This run uses the IHP SG13G2 PDK with a modified .lib file. The gates' delay, capacitance and power values were changed, so the results differ from those of the original IHP SG13G2. The other PDK files (.lef, .gds, wire RC) are unchanged.

## config.mk

```make
export PLATFORM = ihp-sg13g2
export DESIGN_NAME = uart_rx_oversampled
export DESIGN_NICKNAME = d
export VERILOG_FILES = /design/src/rtl/uart_pkg.sv /design/src/rtl/uart_synchronizer.sv /design/src/rtl/uart_rx_oversampled.sv
export SDC_FILE = /design/constraint.sdc
export NUM_CORES = 1
export LEC_CHECK = 0
export ABC_CLOCK_PERIOD_IN_PS = 800
export BUFFER_PORTS_ARGS = -buffer_cell sg13g2_buf_2
export CAP_MARGIN = 20
export CORE_ASPECT_RATIO = 0.9
export CORE_MARGIN = 20
export CORE_UTILIZATION = 50
export DETAILED_ROUTE_END_ITERATION = 7
export GPL_ROUTABILITY_DRIVEN = 0
export HOLD_SLACK_MARGIN = 0.02
export LIB_FILES = /design/modified/sg13g2_stdcell_typ_1p20V_25C.lib
export PLACE_DENSITY = 0.71
export SLEW_MARGIN = 20
export SYNTH_ARGS = -nofsm -noshare
export SYNTH_HDL_FRONTEND = slang
export SYNTH_HIERARCHICAL = 1
export SYNTH_SLANG_ARGS = --single-unit
```

## constraint.sdc

```tcl
create_clock -name clk -period 0.8 [get_ports clk]
set_input_delay 0.12 -clock clk [delete_from_list [all_inputs] [get_ports clk]]
set_output_delay 0.12 -clock clk [all_outputs]
set_load 0.01 [all_outputs]
```

## src/rtl/uart_pkg.sv

```systemverilog
// rtl/uart_pkg.sv - shared UART receiver types, constants and frame helper
package uart_pkg;

    typedef enum logic [2:0] {
        IDLE       = 3'd0,
        START_BIT  = 3'd1,
        DATA_BITS  = 3'd2,
        PARITY_BIT = 3'd3,
        STOP_BIT   = 3'd4
    } rx_state_t;

    localparam int NUMBER_OF_RX_SYNCHRONIZERS = 3;

    // Bits on the wire for one frame: start + data + optional parity + stop.
    function automatic int frame_length(input int data_width, input int parity_enabled);
        return data_width + parity_enabled + 2;
    endfunction

endpackage

```

## src/rtl/uart_synchronizer.sv

```systemverilog
// rtl/uart_synchronizer.sv - N-flop synchronizer for an asynchronous input, resets high
module uart_synchronizer #(
    parameter int STAGES = 3
) (
    input  logic clk,
    input  logic reset,
    input  logic async_in,
    output logic sync_out
);

    logic [STAGES-1:0] sync_q;

    // Shift the asynchronous input through the flop chain; idle-high line resets to 1.
    always_ff @(posedge clk or negedge reset) begin
        if (!reset) begin
            sync_q <= '1;
        end else begin
            sync_q <= {sync_q[STAGES-2:0], async_in};
        end
    end

    assign sync_out = sync_q[STAGES-1];

endmodule

```

## src/rtl/uart_rx_oversampled.sv

```systemverilog
// rtl/uart_rx_oversampled.sv - mid-bit sampling UART receiver; UART_RX_FRAMING_CHECK_EN enables stop-bit checking
module uart_rx_oversampled
    import uart_pkg::*;
#(
    parameter int INPUT_DATA_WIDTH = 8,
    parameter int PARITY_ENABLED   = 1,
    parameter int PARITY_TYPE      = 0,
    parameter int CLOCKS_PER_BIT   = 8
) (
    input  logic                        clk,
    input  logic                        reset,
    input  logic                        serial_in,
    output logic [INPUT_DATA_WIDTH-1:0] received_data,
    output logic                        data_is_valid,
    output logic                        rx_error,
    output logic                        framing_error,
    output logic                        rx_busy
);

    localparam int CW = $clog2(CLOCKS_PER_BIT);
    localparam int BW = $clog2(INPUT_DATA_WIDTH);
    localparam logic [CW-1:0] HALF_LAST = CW'(CLOCKS_PER_BIT / 2 - 1);
    localparam logic [CW-1:0] BIT_LAST  = CW'(CLOCKS_PER_BIT - 1);
    localparam logic [BW-1:0] DATA_LAST = BW'(INPUT_DATA_WIDTH - 1);
    localparam logic          ODD       = (PARITY_TYPE != 0);

    rx_state_t state, state_next;

    logic                        serial_in_synced;
    logic                        serial_prev;
    logic                        start_detected;
    logic [CW-1:0]               clk_cnt;
    logic [BW-1:0]               bit_cnt;
    logic [INPUT_DATA_WIDTH-1:0] shift_reg;
    logic                        parity_mismatch;
    logic                        stop_low;

    logic clr_cnt;
    logic shift_en;
    logic bit_inc;
    logic parity_en;
    logic stop_en;

    uart_synchronizer #(
        .STAGES (NUMBER_OF_RX_SYNCHRONIZERS)
    ) u_sync (
        .clk      (clk),
        .reset    (reset),
        .async_in (serial_in),
        .sync_out (serial_in_synced)
    );

    // Previous synchronized value, used to find the falling edge of a start bit.
    always_ff @(posedge clk or negedge reset) begin
        if (!reset) begin
            serial_prev <= 1'b1;
        end else begin
            serial_prev <= serial_in_synced;
        end
    end

    // Only a 1->0 transition starts a frame, so a held-low line cannot retrigger.
    assign start_detected = serial_prev & ~serial_in_synced;

    // FSM state register.
    always_ff @(posedge clk or negedge reset) begin
        if (!reset) begin
            state <= IDLE;
        end else begin
            state <= state_next;
        end
    end

    // Next-state logic and per-sample strobes for the datapath.
    always_comb begin
        state_next = state;
        clr_cnt    = 1'b0;
        shift_en   = 1'b0;
        bit_inc    = 1'b0;
        parity_en  = 1'b0;
        stop_en    = 1'b0;
        case (state)
            IDLE: begin
                if (start_detected) begin
                    state_next = START_BIT;
                    clr_cnt    = 1'b1;
                end
            end
            START_BIT: begin
                if (clk_cnt == HALF_LAST) begin
                    clr_cnt    = 1'b1;
                    state_next = serial_in_synced ? IDLE : DATA_BITS;
                end
            end
            DATA_BITS: begin
                if (clk_cnt == BIT_LAST) begin
                    clr_cnt  = 1'b1;
                    shift_en = 1'b1;
                    if (bit_cnt == DATA_LAST) begin
                        state_next = (PARITY_ENABLED != 0) ? PARITY_BIT : STOP_BIT;
                    end else begin
                        bit_inc = 1'b1;
                    end
                end
            end
            PARITY_BIT: begin
                if (clk_cnt == BIT_LAST) begin
                    clr_cnt    = 1'b1;
                    parity_en  = 1'b1;
                    state_next = STOP_BIT;
                end
            end
            STOP_BIT: begin
                if (clk_cnt == BIT_LAST) begin
                    clr_cnt    = 1'b1;
                    stop_en    = 1'b1;
                    state_next = IDLE;
                end
            end
            default: begin
                state_next = IDLE;
            end
        endcase
    end

    // Clock-per-bit counter runs only while a frame is in progress.
    always_ff @(posedge clk or negedge reset) begin
        if (!reset) begin
            clk_cnt <= '0;
        end else if (clr_cnt || state == IDLE) begin
            clk_cnt <= '0;
        end else begin
            clk_cnt <= clk_cnt + 1'b1;
        end
    end

    // Data bit index; restarts on every start bit.
    always_ff @(posedge clk or negedge reset) begin
        if (!reset) begin
            bit_cnt <= '0;
        end else if (state == START_BIT || (shift_en && !bit_inc)) begin
            bit_cnt <= '0;
        end else if (bit_inc) begin
            bit_cnt <= bit_cnt + 1'b1;
        end
    end

    // LSB-first reception: each sample enters at the MSB and moves down.
    always_ff @(posedge clk or negedge reset) begin
        if (!reset) begin
            shift_reg <= '0;
        end else if (shift_en) begin
            shift_reg <= {serial_in_synced, shift_reg[INPUT_DATA_WIDTH-1:1]};
        end
    end

    // Parity mismatch is latched at the parity sample and cleared for each new frame.
    always_ff @(posedge clk or negedge reset) begin
        if (!reset) begin
            parity_mismatch <= 1'b0;
        end else if (state == START_BIT) begin
            parity_mismatch <= 1'b0;
        end else if (parity_en) begin
            parity_mismatch <= (^shift_reg) ^ serial_in_synced ^ ODD;
        end
    end

`ifdef UART_RX_FRAMING_CHECK_EN
    assign stop_low = ~serial_in_synced;

    // Framing pulse when the stop bit is low and parity was fine.
    always_ff @(posedge clk or negedge reset) begin
        if (!reset) begin
            framing_error <= 1'b0;
        end else begin
            framing_error <= stop_en & ~parity_mismatch & stop_low;
        end
    end
`else
    assign stop_low      = 1'b0;
    assign framing_error = 1'b0;
`endif

    // Registered result pulses; parity errors take precedence over framing.
    always_ff @(posedge clk or negedge reset) begin
        if (!reset) begin
            received_data <= '0;
            data_is_valid <= 1'b0;
            rx_error      <= 1'b0;
        end else begin
            data_is_valid <= 1'b0;
            rx_error      <= 1'b0;
            if (stop_en) begin
                if (parity_mismatch) begin
                    rx_error <= 1'b1;
                end else if (!stop_low) begin
                    received_data <= shift_reg;
                    data_is_valid <= 1'b1;
                end
            end
        end
    end

    assign rx_busy = (state != IDLE);

endmodule

```

## ihp-sg13g2_excerpts/config.mk

```make
# From ihp-sg13g2/config.mk (excerpt)
# The design's config.mk overrides what is set with ?=.
export DONT_USE_CELLS += \
sg13g2_lgcp_1 \
sg13g2_sighold \
sg13g2_slgcp_1 \
sg13g2_dfrbp_2
export IO_PLACER_V ?= Metal2
export IO_PLACER_H ?= Metal3
export CORE_MARGIN ?= 17.5
export PLACE_DENSITY ?= 0.65
export MIN_ROUTING_LAYER    ?= Metal2
export MAX_ROUTING_LAYER    ?= Metal5
```

## ihp-sg13g2_excerpts/tech.lef

```lef
# From ihp-sg13g2/lef/sg13g2_tech.lef (excerpt)
LAYER Metal1
  TYPE ROUTING ;
  DIRECTION HORIZONTAL ;
  PITCH 0.42 ;
  WIDTH 0.16 ;
END Metal1
LAYER Metal2
  TYPE ROUTING ;
  DIRECTION VERTICAL ;
  PITCH 0.48 ;
  WIDTH 0.20 ;
END Metal2
LAYER Metal3
  TYPE ROUTING ;
  DIRECTION HORIZONTAL ;
  PITCH 0.42 ;
  WIDTH 0.20 ;
END Metal3
LAYER Metal4
  TYPE ROUTING ;
  DIRECTION VERTICAL ;
  PITCH 0.48 ;
  WIDTH 0.20 ;
END Metal4
LAYER Metal5
  TYPE ROUTING ;
  DIRECTION HORIZONTAL ;
  PITCH 0.42 ;
  WIDTH 0.20 ;
END Metal5
# From ihp-sg13g2/lef/sg13g2_stdcell.lef (excerpt)
SITE CoreSite
  CLASS CORE ;
  SIZE 0.48 BY 3.78 ;
END CoreSite
```

## ihp-sg13g2_excerpts/setRC.tcl

```tcl
# From ihp-sg13g2/setRC.tcl (excerpt)
# Resistance in kohm and capacitance in pF, per um of wire. Final timing uses extracted values instead.
set_layer_rc -layer Metal2 -resistance 2.53519E-03 -capacitance 1.69121E-04
set_layer_rc -layer Metal3 -resistance 1.54329E-03 -capacitance 1.82832E-04
set_layer_rc -layer Metal4 -resistance 6.31424E-04 -capacitance 1.66454E-04
set_layer_rc -layer Metal5 -resistance 6.84051E-04 -capacitance 8.57431E-05
set_wire_rc -signal -resistance 2.07259E-03 -capacitance 1.73072E-04
set_wire_rc -clock -resistance 2.48603E-03 -capacitance 1.44812E-04
```

## ihp-sg13g2_excerpts/modified/cells.lib

```liberty
/* modified .lib: these are not the original PDK's values */
/* Excerpt of the modified library that the flow read. Cells: for some kinds of gate, the type with
   the most instances after synthesis. Some cells of the worst setup path after synthesis are
   included. Delay tables are given for some arcs of that path, cut to the rows and columns near its
   slews and loads. Where several tables fit an arc's edges, the slowest sets its delay; tables that
   set no delay on this path are left out. Further tables are examples, with their first few index
   points only. Everything else is left out. */
/* /design/modified/sg13g2_stdcell_typ_1p20V_25C.lib (modified) */
library (sg13g2_stdcell_typ_1p20V_25C) {
  delay_model : table_lookup;
  capacitive_load_unit (1,pf);
  leakage_power_unit : "1pW";
  time_unit : "1ns";
  voltage_unit : "1V";
  nom_voltage : 1.2;
  power_lut_template (POWER_7x7ds1) {
    variable_1 : input_transition_time;
    variable_2 : total_output_net_capacitance;
  }
  lu_table_template (TIMING_DELAY_7x7ds1) {
    variable_1 : input_net_transition;
    variable_2 : total_output_net_capacitance;
  }
  power_lut_template (passive_POWER_7x1ds1) {
    variable_1 : input_transition_time;
  }
  cell (sg13g2_a21oi_1) {
    area : 9.072;
    cell_leakage_power : 75.5548;
    pin (Y) {
      direction : "output";
      function : "!((A1*A2)+B1)";
      timing () {
        related_pin : "A2";
        timing_sense : negative_unate;
        timing_type : combinational;
        cell_fall (TIMING_DELAY_7x7ds1) {
          index_1 ("0.0186, 0.0966, 0.174");
          index_2 ("0.001, 0.0234, 0.039");
          values ( \
            "0.0262358, 0.0829458, 0.121352", \
            "0.0435151, 0.10535, 0.144074", \
            "0.0548735, 0.124754, 0.165037" \
          );
        }
      }
    }
    pin (A1) {
      direction : "input";
      capacitance : 0.0020796;
      rise_capacitance : 0.00206028;
      fall_capacitance : 0.00209892;
    }
    pin (A2) {
      direction : "input";
      capacitance : 0.00210415;
      rise_capacitance : 0.00213612;
      fall_capacitance : 0.00207218;
    }
    pin (B1) {
      direction : "input";
      capacitance : 0.00198602;
      rise_capacitance : 0.00203467;
      fall_capacitance : 0.00193738;
    }
  }
  cell (sg13g2_and2_1) {
    area : 9.072;
    pin (X) {
      direction : "output";
      function : "(A*B)";
      timing () {
        related_pin : "B";
        timing_sense : positive_unate;
        timing_type : combinational;
        cell_rise (TIMING_DELAY_7x7ds1) {
          index_1 ("0.0186, 0.0966");
          index_2 ("0.001, 0.0234");
          values ( \
            "0.0630693, 0.124339", \
            "0.090586, 0.152558" \
          );
        }
      }
    }
    pin (A) {
      direction : "input";
      capacitance : 0.00170352;
      rise_capacitance : 0.00170473;
      fall_capacitance : 0.0017023;
    }
    pin (B) {
      direction : "input";
      capacitance : 0.0016992;
      rise_capacitance : 0.00173496;
      fall_capacitance : 0.00166344;
    }
  }
  cell (sg13g2_and3_1) {
    area : 12.7008;
    cell_leakage_power : 167.195;
    pin (X) {
      direction : "output";
      function : "(A*B*C)";
    }
    pin (A) {
      direction : "input";
      capacitance : 0.00169893;
      rise_capacitance : 0.00169416;
      fall_capacitance : 0.0017037;
    }
    pin (B) {
      direction : "input";
      capacitance : 0.00168465;
      rise_capacitance : 0.00171288;
      fall_capacitance : 0.00165643;
    }
    pin (C) {
      direction : "input";
      capacitance : 0.00169006;
      rise_capacitance : 0.00172633;
      fall_capacitance : 0.00165379;
    }
  }
  cell (sg13g2_buf_2) {
    area : 9.072;
    pin (X) {
      direction : "output";
      function : "A";
      timing () {
        related_pin : "A";
        timing_sense : positive_unate;
        timing_type : combinational;
        cell_rise (TIMING_DELAY_7x7ds1) {
          index_1 ("0.0186, 0.0966");
          index_2 ("0.001, 0.0468");
          values ( \
            "0.0274735, 0.061839", \
            "0.0458191, 0.0807143" \
          );
        }
      }
    }
    pin (A) {
      direction : "input";
      capacitance : 0.00240972;
      rise_capacitance : 0.00244996;
      fall_capacitance : 0.00236948;
    }
  }
  cell (sg13g2_buf_4) {
    area : 14.5152;
    cell_leakage_power : 175.424;
    pin (X) {
      direction : "output";
      function : "A";
    }
    pin (A) {
      direction : "input";
      capacitance : 0.00340598;
      rise_capacitance : 0.00355046;
      fall_capacitance : 0.0032615;
    }
  }
  cell (sg13g2_dfrbpq_1) {
    area : 48.9888;
    cell_leakage_power : 331.835;
    pin (Q) {
      direction : "output";
      function : "IQ";
      timing () {
        related_pin : "CLK";
        timing_sense : non_unate;
        timing_type : rising_edge;
        cell_rise (TIMING_DELAY_7x7ds1) {
          index_1 ("0.0186, 0.0966");
          index_2 ("0.001, 0.0234");
          values ( \
            "0.103166, 0.146227", \
            "0.127963, 0.171403" \
          );
        }
      }
    }
    pin (CLK) {
      direction : "input";
      capacitance : 0.00221574;
      rise_capacitance : 0.00237548;
      fall_capacitance : 0.00202938;
      internal_power () {
        rise_power (passive_POWER_7x1ds1) {
          index_1 ("0.0186, 0.0966, 0.174");
          values ( \
            "0.0112677, 0.0108737, 0.0109006" \
          );
        }
      }
    }
    pin (D) {
      direction : "input";
      capacitance : 0.0011357;
      rise_capacitance : 0.00112762;
      fall_capacitance : 0.00114378;
    }
    pin (RESET_B) {
      direction : "input";
      capacitance : 0.00406933;
      rise_capacitance : 0.00407727;
      fall_capacitance : 0.0040627;
    }
    ff (IQ,IQN) {
      clear : "RESET_B'";
      clocked_on : "CLK";
      next_state : "D";
    }
  }
  cell (sg13g2_inv_1) {
    area : 5.4432;
    cell_leakage_power : 39.062;
    pin (Y) {
      direction : "output";
      function : "!(A)";
      timing () {
        related_pin : "A";
        timing_sense : negative_unate;
        timing_type : combinational;
        cell_rise (TIMING_DELAY_7x7ds1) {
          index_1 ("0.0186, 0.0966");
          index_2 ("0.001, 0.0234, 0.039");
          values ( \
            "0.0129558, 0.053485, 0.0807263", \
            "0.025095, 0.0802488, 0.108575" \
          );
        }
      }
    }
    pin (A) {
      direction : "input";
      capacitance : 0.00289612;
      rise_capacitance : 0.00294839;
      fall_capacitance : 0.00284387;
    }
  }
  cell (sg13g2_mux2_1) {
    area : 18.144;
    cell_leakage_power : 221.705;
    pin (X) {
      direction : "output";
      function : "(!S*A0)+(S*A1)";
      internal_power () {
        related_pin : "S";
        rise_power (POWER_7x7ds1) {
          index_1 ("0.0186, 0.0966, 0.174");
          index_2 ("0.001, 0.0234, 0.039");
          values ( \
            "0.0122536, 0.0127674, 0.0128046", \
            "0.0121303, 0.0126181, 0.0126969", \
            "0.0120882, 0.0124804, 0.0125635" \
          );
        }
      }
    }
    pin (A0) {
      direction : "input";
      capacitance : 0.00261372;
      rise_capacitance : 0.00265363;
      fall_capacitance : 0.0025738;
    }
    pin (A1) {
      direction : "input";
      capacitance : 0.00271153;
      rise_capacitance : 0.00275129;
      fall_capacitance : 0.00267178;
    }
    pin (S) {
      direction : "input";
      capacitance : 0.00474729;
      rise_capacitance : 0.00479079;
      fall_capacitance : 0.00470379;
    }
  }
  cell (sg13g2_mux2_2) {
    area : 19.9584;
    pin (X) {
      direction : "output";
      function : "(!S*A0)+(S*A1)";
      timing () {
        related_pin : "S";
        timing_sense : positive_unate;
        timing_type : combinational;
        when : "(!A0 * A1)";
        cell_fall (TIMING_DELAY_7x7ds1) {
          index_1 ("0.0186, 0.0966");
          index_2 ("0.001, 0.0468, 0.078");
          values ( \
            "0.0646795, 0.104049, 0.122912", \
            "0.08039, 0.119757, 0.138774" \
          );
        }
      }
    }
    pin (A0) {
      direction : "input";
      capacitance : 0.00260576;
      rise_capacitance : 0.00264286;
      fall_capacitance : 0.00256864;
    }
    pin (A1) {
      direction : "input";
      capacitance : 0.00270275;
      rise_capacitance : 0.00273999;
      fall_capacitance : 0.00266552;
    }
    pin (S) {
      direction : "input";
      capacitance : 0.00473965;
      rise_capacitance : 0.00478328;
      fall_capacitance : 0.004696;
    }
  }
  cell (sg13g2_nand2_1) {
    area : 7.2576;
    cell_leakage_power : 86.1203;
    pin (Y) {
      direction : "output";
      function : "!(A*B)";
    }
    pin (A) {
      direction : "input";
      capacitance : 0.0026262;
      rise_capacitance : 0.00266415;
      fall_capacitance : 0.00258824;
    }
    pin (B) {
      direction : "input";
      capacitance : 0.00271009;
      rise_capacitance : 0.00281739;
      fall_capacitance : 0.00260278;
    }
  }
  cell (sg13g2_nand2_2) {
    area : 10.8864;
    pin (Y) {
      direction : "output";
      function : "!(A*B)";
      timing () {
        related_pin : "B";
        timing_sense : negative_unate;
        timing_type : combinational;
        cell_fall (TIMING_DELAY_7x7ds1) {
          index_1 ("0.0186, 0.0966");
          index_2 ("0.001, 0.0468");
          values ( \
            "0.0211301, 0.0839065", \
            "0.036134, 0.107196" \
          );
        }
      }
    }
    pin (A) {
      direction : "input";
      capacitance : 0.00508837;
      rise_capacitance : 0.00517264;
      fall_capacitance : 0.00500412;
    }
    pin (B) {
      direction : "input";
      capacitance : 0.00519895;
      rise_capacitance : 0.0054166;
      fall_capacitance : 0.00498129;
    }
  }
  cell (sg13g2_nor2_1) {
    area : 7.2576;
    cell_leakage_power : 49.7541;
    pin (Y) {
      direction : "output";
      function : "!(A+B)";
      timing () {
        related_pin : "A";
        timing_sense : negative_unate;
        timing_type : combinational;
        cell_rise (TIMING_DELAY_7x7ds1) {
          index_1 ("0.0186, 0.0966");
          index_2 ("0.001, 0.0234, 0.039");
          values ( \
            "0.0255882, 0.105479, 0.160245", \
            "0.0400225, 0.124464, 0.179414" \
          );
        }
      }
    }
    pin (A) {
      direction : "input";
      capacitance : 0.00291905;
      rise_capacitance : 0.00289169;
      fall_capacitance : 0.00294641;
    }
    pin (B) {
      direction : "input";
      capacitance : 0.0028023;
      rise_capacitance : 0.00287306;
      fall_capacitance : 0.00273153;
    }
  }
  cell (sg13g2_o21ai_1) {
    area : 9.072;
    cell_leakage_power : 120.308;
    pin (Y) {
      direction : "output";
      function : "!((A1+A2)*B1)";
      timing () {
        related_pin : "A2";
        timing_sense : negative_unate;
        timing_type : combinational;
        cell_rise (TIMING_DELAY_7x7ds1) {
          index_1 ("0.0186, 0.0966");
          index_2 ("0.001, 0.0234, 0.039");
          values ( \
            "0.0479567, 0.177418, 0.265464", \
            "0.0720759, 0.206633, 0.294967" \
          );
        }
      }
      internal_power () {
        related_pin : "B1";
        rise_power (POWER_7x7ds1) {
          index_1 ("0.0186, 0.0966");
          index_2 ("0.001, 0.0234, 0.039");
          values ( \
            "0.00160531, 0.00209212, 0.00208489", \
            "0.00145993, 0.00186839, 0.00190533" \
          );
        }
      }
    }
    pin (A1) {
      direction : "input";
      capacitance : 0.00323669;
      rise_capacitance : 0.00332561;
      fall_capacitance : 0.00314776;
    }
    pin (A2) {
      direction : "input";
      capacitance : 0.00320698;
      rise_capacitance : 0.00338644;
      fall_capacitance : 0.00302751;
    }
    pin (B1) {
      direction : "input";
      capacitance : 0.00308124;
      rise_capacitance : 0.00316764;
      fall_capacitance : 0.00299485;
    }
  }
  cell (sg13g2_tielo) {
    area : 7.2576;
    cell_leakage_power : 42.229;
    pin (L_LO) {
      direction : "output";
      function : "0";
    }
  }
  cell (sg13g2_xnor2_1) {
    area : 14.5152;
    cell_leakage_power : 163.604;
    pin (Y) {
      direction : "output";
      function : "!(A^B)";
      timing () {
        related_pin : "A";
        timing_sense : non_unate;
        timing_type : combinational;
        cell_rise (TIMING_DELAY_7x7ds1) {
          index_1 ("0.0186, 0.0966, 0.174");
          index_2 ("0.001, 0.0234, 0.039");
          values ( \
            "0.0386212, 0.132355, 0.196206", \
            "0.0581758, 0.155194, 0.219304", \
            "0.0703235, 0.174921, 0.239585" \
          );
        }
      }
    }
    pin (A) {
      direction : "input";
      capacitance : 0.00483474;
      rise_capacitance : 0.00486328;
      fall_capacitance : 0.0048062;
    }
    pin (B) {
      direction : "input";
      capacitance : 0.00437595;
      rise_capacitance : 0.00439426;
      fall_capacitance : 0.00435763;
    }
  }
}
```

(results with the modified .lib)
# == Word level (Yosys, flattened, before mapping) ==
# Cells that the tools add are included.
# op_classes
add_sub_neg,2
muxes,27
n_bitwise,4
n_eq_ne,13
reduce_logical,12
# op_table
op,n
two-way mux 3 bit,9
two-way mux 1 bit,15
one-hot mux 3 bit (5 select lines),1
"inequality test 2 bit, second input constant",6
"equality test 3 x 2 -> 1 bit, second input constant",3
"equality test 3 bit, second input constant",3
parity 8 bit,1
"adder 3 x 1 -> 3 bit, second input constant",2
AND reduction 6 bit,1
nonzero test 2 bit,2
"equality test 3 x 1 -> 1 bit, second input constant",1
logical NOT 3 bit,1
one-hot mux 1 bit (3 select lines),1
nonzero test 3 bit,1
OR reduction 3 bit,1
logical OR 1 bit,2
two-way mux 2 bit,1
inverter 1 bit,2
AND reduction 2 bit,1
bitwise AND 1 bit,1
logical AND 1 bit,1
logical NOT 1 bit,1
XOR 1 bit,1
# word_totals
out_inout_bits,12
regBits,32

# == Depth between registers and ports, before layout ==
# logic_depth
ltp_word,8
mapped_depth,7

# == By module ==
# The synthesis kept the hierarchy.
# by_module_without_submodules
module,area_per_inst_um2,cells_per_inst,seq_area_each_um2,n_inst
uart_rx_oversampled,2514.7,125,1420.7,1
uart_synchronizer,168.7,5,147.0,1

# == Worst setup path after synthesis ==
# OpenSTA, ideal clock, no wires.
# synth_path
kind,reg-to-reg
start,reg clk_cnt[0]
end,reg state[2]
slack_ns,0.225
setup_ns,0.077
synth_period_minus_slack_ns,0.575
path_stages_with_launch,8
n_path_buf,1
t_arrival_ns,0.498
required_time_ns,0.723
cell_sequence,dfrbpq_1 > and2_1 > buf_2 > nand2_2 > o21ai_1 > a21oi_1 > nand2b_2 > mux2_2
# synth_via
elab_chain_len,3
elab_cells_between_ends,7
cone_classes,eq/ne: 6; reduce/logical: 1
# synth_rtl
element,line_no,rtl
"start, declared",uart_rx_oversampled.sv:32,logic [CW-1:0] clk_cnt;
"start signal, assigned",uart_rx_oversampled.sv:133,clk_cnt <= clk_cnt + 1'b1;
equality test 3 bit / equality test 3 x 2 -> 1 bit (equally long branches),n/a,
inequality test 2 bit (no line),n/a,
AND reduction 6 bit (no line) (*),n/a,
"end signal, assigned",uart_rx_oversampled.sv:70,state <= state_next;
"end, declared",uart_rx_oversampled.sv:27,"rx_state_t state, state_next;"
# Mark *: on every way between the ends. The rest lies on a longest branch, timed or not.
# A chain may end at the register's enable or synchronous reset.

# == Final worst setup path ==
# layout_path
start,reg clk_cnt[0]
end,reg state[0]
# Same word-level chain as after synthesis.

# == The excerpt's cells in the synthesized netlist ==
# synth_cells_by_type
lib_cell,n,area_um2
dfrbpq_1,32,1567.6
mux2_1,16,290.3
o21ai_1,14,127.0
xnor2_1,8,116.1
nand2_1,8,58.1
nor2_1,7,50.8
inv_1,6,32.7
a21oi_1,4,36.3
mux2_2,2,39.9
buf_4,2,29.0
and3_1,2,25.4
and2_1,2,18.1
buf_2,2,18.1
nand2_2,1,10.9
tielo,1,7.3
types not in the excerpt (13),23,255.8
all cells,130,2683.4

# == Worst setup path after synthesis, arc by arc ==
# OpenSTA, ideal clock, no wires.
# synth_launch
kind,reg-to-reg
launch_clk_at_ns,0.0000
# synth_arcs
lib_cell,pins,edges,input_transition_ns,load_pF,cell_delay_ns
dfrbpq_1,CLK to Q,rise to rise,0.0000,0.0136,0.1214
and2_1,B to X,rise to rise,0.0432,0.0024,0.0757
buf_2,A to X,rise to rise,0.0222,0.0194,0.0422
nand2_2,B to Y,rise to fall,0.0250,0.0061,0.0294
o21ai_1,A2 to Y,fall to rise,0.0193,0.0021,0.0547
a21oi_1,A2 to Y,rise to fall,0.0492,0.0020,0.0356
nand2b_2,A_N to Y,fall to fall,0.0222,0.0125,0.0707
mux2_2,S to X,fall to fall,0.0345,0.0011,0.0680
# synth_capture
t_arrival_ns,0.4976
required_time_ns,0.7230
slack_ns,0.2254

(results with the modified .lib)
==> impl_metrics.py <==
metrics = {
    "timing": {
        "finalSetupViolCount": 0,
        "rsz0062_at_grt": "false",
        "max_freq_mhz": 1520,
        "hold_violations": 0,
        "finalCritPeriodShare_pct": 82.1,
        "relSlewSlack_pct": 95.5,
        "clock_skew_ns": 0.00224,
        "drv_fanout": 0,
        "drv_slew": 0,
        "timing.setup.tns_ns": 0,
        "hold-worst-slack_ns": 0.0884,
        "post-route-min-period_ns": 0.657,
        "worst_slew_pin_slew_ns": 0.112,
        "timing.final.ws_setup_ns": 0.143,
    },
    "cts": {
        "clockBufferDepth": 2,
        "clock_latency_ns": 0.10,
        "root_buffer": "buf_4",
        "cts_tree": "done",
        "numClockSinks": 32,
        "path_clk_slew_ns": 0.02,
        "h-tree-depth": 3,
        "cts_resized": 0,
        "cts_inserted_buffers": 9,
        "postCtsSetupBuffers": 0,
        "ctsHoldBuffers": 0,
    },
    "place": {
        "dpl_worst_slack_ns": 0.152,
        "dp.cells": 147,
        "place_hpwl_um": 2700,
        "portBuffers": 13,
    },
    "critical_path": {
        "max_stage_delay_ns": 0.14,
        "crit_path_start_kind": "register",
        "crit_family": "simple AND/OR/NAND/NOR gates",
        "end_kind": "register",
        "worst-path-buf-inv": 0,
        "path_cells": "and2_1 > nand2_2 > o21ai_1 > a21oi_1 > nand2b_2 > mux2_2",
        "crit_fanout": 5,
        "worst_ep_arrival_time_ns": 0.68,
        "path_class": "register to register",
        "cp.required_ns": 0.82,
        "slowest_stage": "dfrbpq_1",
    },
    "routing": {
        "drt_iter0_drc": 91,
        "drt_wl_total_um": 3660,
        "num_vias": 970,
        "routed-wl-metal3_um": 1790,
        "ant_nets": 0,
        "wl_metal4_um": 123,
        "first_pass_iters": 4,
        "drc": 0,
        "wl_metal2_um": 1750,
        "wire_per_inst_um": 23.4,
        "vias_per_cell": 6.22,
    },
    "floorplan": {
        "fp-row-count": 17,
        "die_w_um": 117,
        "core_um2": 4940,
        "io_pins": 15,
        "start_util_pct": 54.4,
        "fp.dieH_um": 110,
        "tapCellCount": 0,
        "die_area_um2": 12800,
    },
    "layout": {
        "drive_above_1_share_pct": 19.9,
        "layout.cells.non_filler": 156,
        "fin_util_pct": 59.3,
        "nets": 161,
        "areaGrowthSynthToFinish_pct": 9.13,
        "antenna_cells": 0,
        "nFillCells": 268,
    },
    "synth": {
        "synth_nets": 133,
        "synthTopCellsByArea": "dfrbpq_1 (58%), mux2_1 (11%), o21ai_1 (4.7%)",
        "ys_ff_latch": 32,
        "synth.avg_cell_area_um2": 20.6,
        "synth-compound-area-share_pct": 7.37,
        "synth_comb_area_leader": "multiplexers",
        "yosysSeqAreaShare_pct": 58.4,
        "synth_common_cells": "dfrbpq_1 (32), mux2_1 (16), o21ai_1 (14)",
        "synth_top_area_share_pct": 58.4,
        "synth_warnings": 4,
        "yosysMostFrequentCell": "dfrbpq_1",
        "yosys.cell_types.count": 28,
        "synth_ff_type": "dfrbpq_1",
        "synthSimpleGateAreaFrac_pct": 10.8,
        "synthCells": 130,
        "synth_xor_area_share_pct": 5.41,
        "netlist_area_um2": 2680,
        "yosys.area.top_type": "dfrbpq_1",
        "synthMuxAreaShare_pct": 12.3,
    },
    "grt": {
        "antenna_found_initial": 0,
        "grt_overflow_total": 0,
        "grtUsagemetal4_pct": 0,
        "grt_usage_pct": 4.52,
        "grt_pass1_wl_um": 6180,
        "grt_max_degree": 9,
        "grt_use_metal2_pct": 10.2,
        "metal3_usage_pct": 8.11,
        "grt_pass1_vias": 998,
        "grt-busiest-layer": "Metal2",
    },
    "pwr": {
        "p_leak_nw": 100,
        "irDropWorstVdd_mv": 7.98,
        "p_per_area_nw_per_um2": 1280,
    },
    "job": {
        "max_cap_viol_count": 0,
    },
    "status": {
        "status": "complete, no violations",
    },
    "hold_path": {
        "hp-class": "primary input to register",
    },
}
[worst reg2reg max path, delay by kind of cell, from the launching register on]
kind / cells / stage delay (ns)
DFF: 1 / 0.14
AOI/OAI and AO/OA: 2 / 0.10
muxes: 1 / 0.07
and+or+nand+nor: 3 / 0.27
[cell usage in the layout, fill, tap and decap left out, drive strengths merged]
| cell type | Yosys | layout |
|---|---|---|
| and2 | 2 | 2 |
| inv | 9 | 9 |
| mux2 | 18 | 18 |
| nand3 | 4 | 4 |
| a21oi | 4 | 4 |
| and3 | 2 | 2 |
| xnor2 | 8 | 8 |
| a21o | 1 | 1 |
| tielo | 1 | 1 |
| o21ai | 14 | 14 |
| xor2 | 2 | 2 |
| nor2 | 7 | 7 |
| nor4 | 2 | 2 |
| nor3 | 4 | 4 |
| dfrbpq | 32 | 32 |
| buf | 7 | 33 |
| nor2b | 1 | 1 |
| nand2 | 9 | 9 |
| nand2b | 1 | 1 |
| a22oi | 2 | 2 |
[cell families after synthesis]
family,after synthesis
flip-flops,32
buffers and inverters,16
other,1
AND/OR/NAND/NOR,32
multiplexers,18
XOR/XNOR,10
AO/OA/AOI/OAI,21
[per-stage QoR]
step / cell area, µm² / total power, W
2_1_floorplan: 2680 / 0.00299
3_3_place_gp: 2800 / 0.00307
3_5_place_dp: 2800 / 0.00309
4_1_cts: 2930 / 0.00377
5_1_grt: 2930 / 0.00393
6_report: 2930 / 0.00374
[power breakdown]
| part | switching, W | internal, W |
|---|---|---|
| Sequential | 0.0000806 | 0.00242 |
| Combinational | 0.000316 | 0.000265 |
| Clock | 0.000311 | 0.000354 |
| Total | 0.000707 | 0.00304 |
[path summary, 6_finish.rpt]
kind | start | end | slack (ns) | cells past startpoint
max in group asynchronous | reset | rx_error | 0.47 | 3
worst min-delay path | serial_in | u_sync/sync_q[0] | 0.09 | 2
worst min register to register | u_sync/sync_q[1] | u_sync/sync_q[2] | 0.13 | 0
worst max register to register | clk_cnt[0] | state[0] | 0.14 | 6
min in group asynchronous | reset | received_data[7] | 0.15 | 1
worst max-delay path | clk_cnt[0] | state[0] | 0.14 | 6
[cell type report]
type                       count  area, µm²  share of cell area [%]
sequential                    32       1570                    53.5
multi-input combinational     81        962                    32.8
timing repair buffer          24        200                    6.82
clock buffer                   9        131                    4.46
inverter                       9       61.7                    2.11
tie                            1       7.26                   0.248
[per-layer routing]
layer / vias to the layer above / share of wire, %
Metal3: 30 / 49
Metal1: 518 / -
Metal4: 0 / 3.4
Metal2: 422 / 48
Metal5: - / 0
No activity file was read; power rests on OpenSTA's default activity.
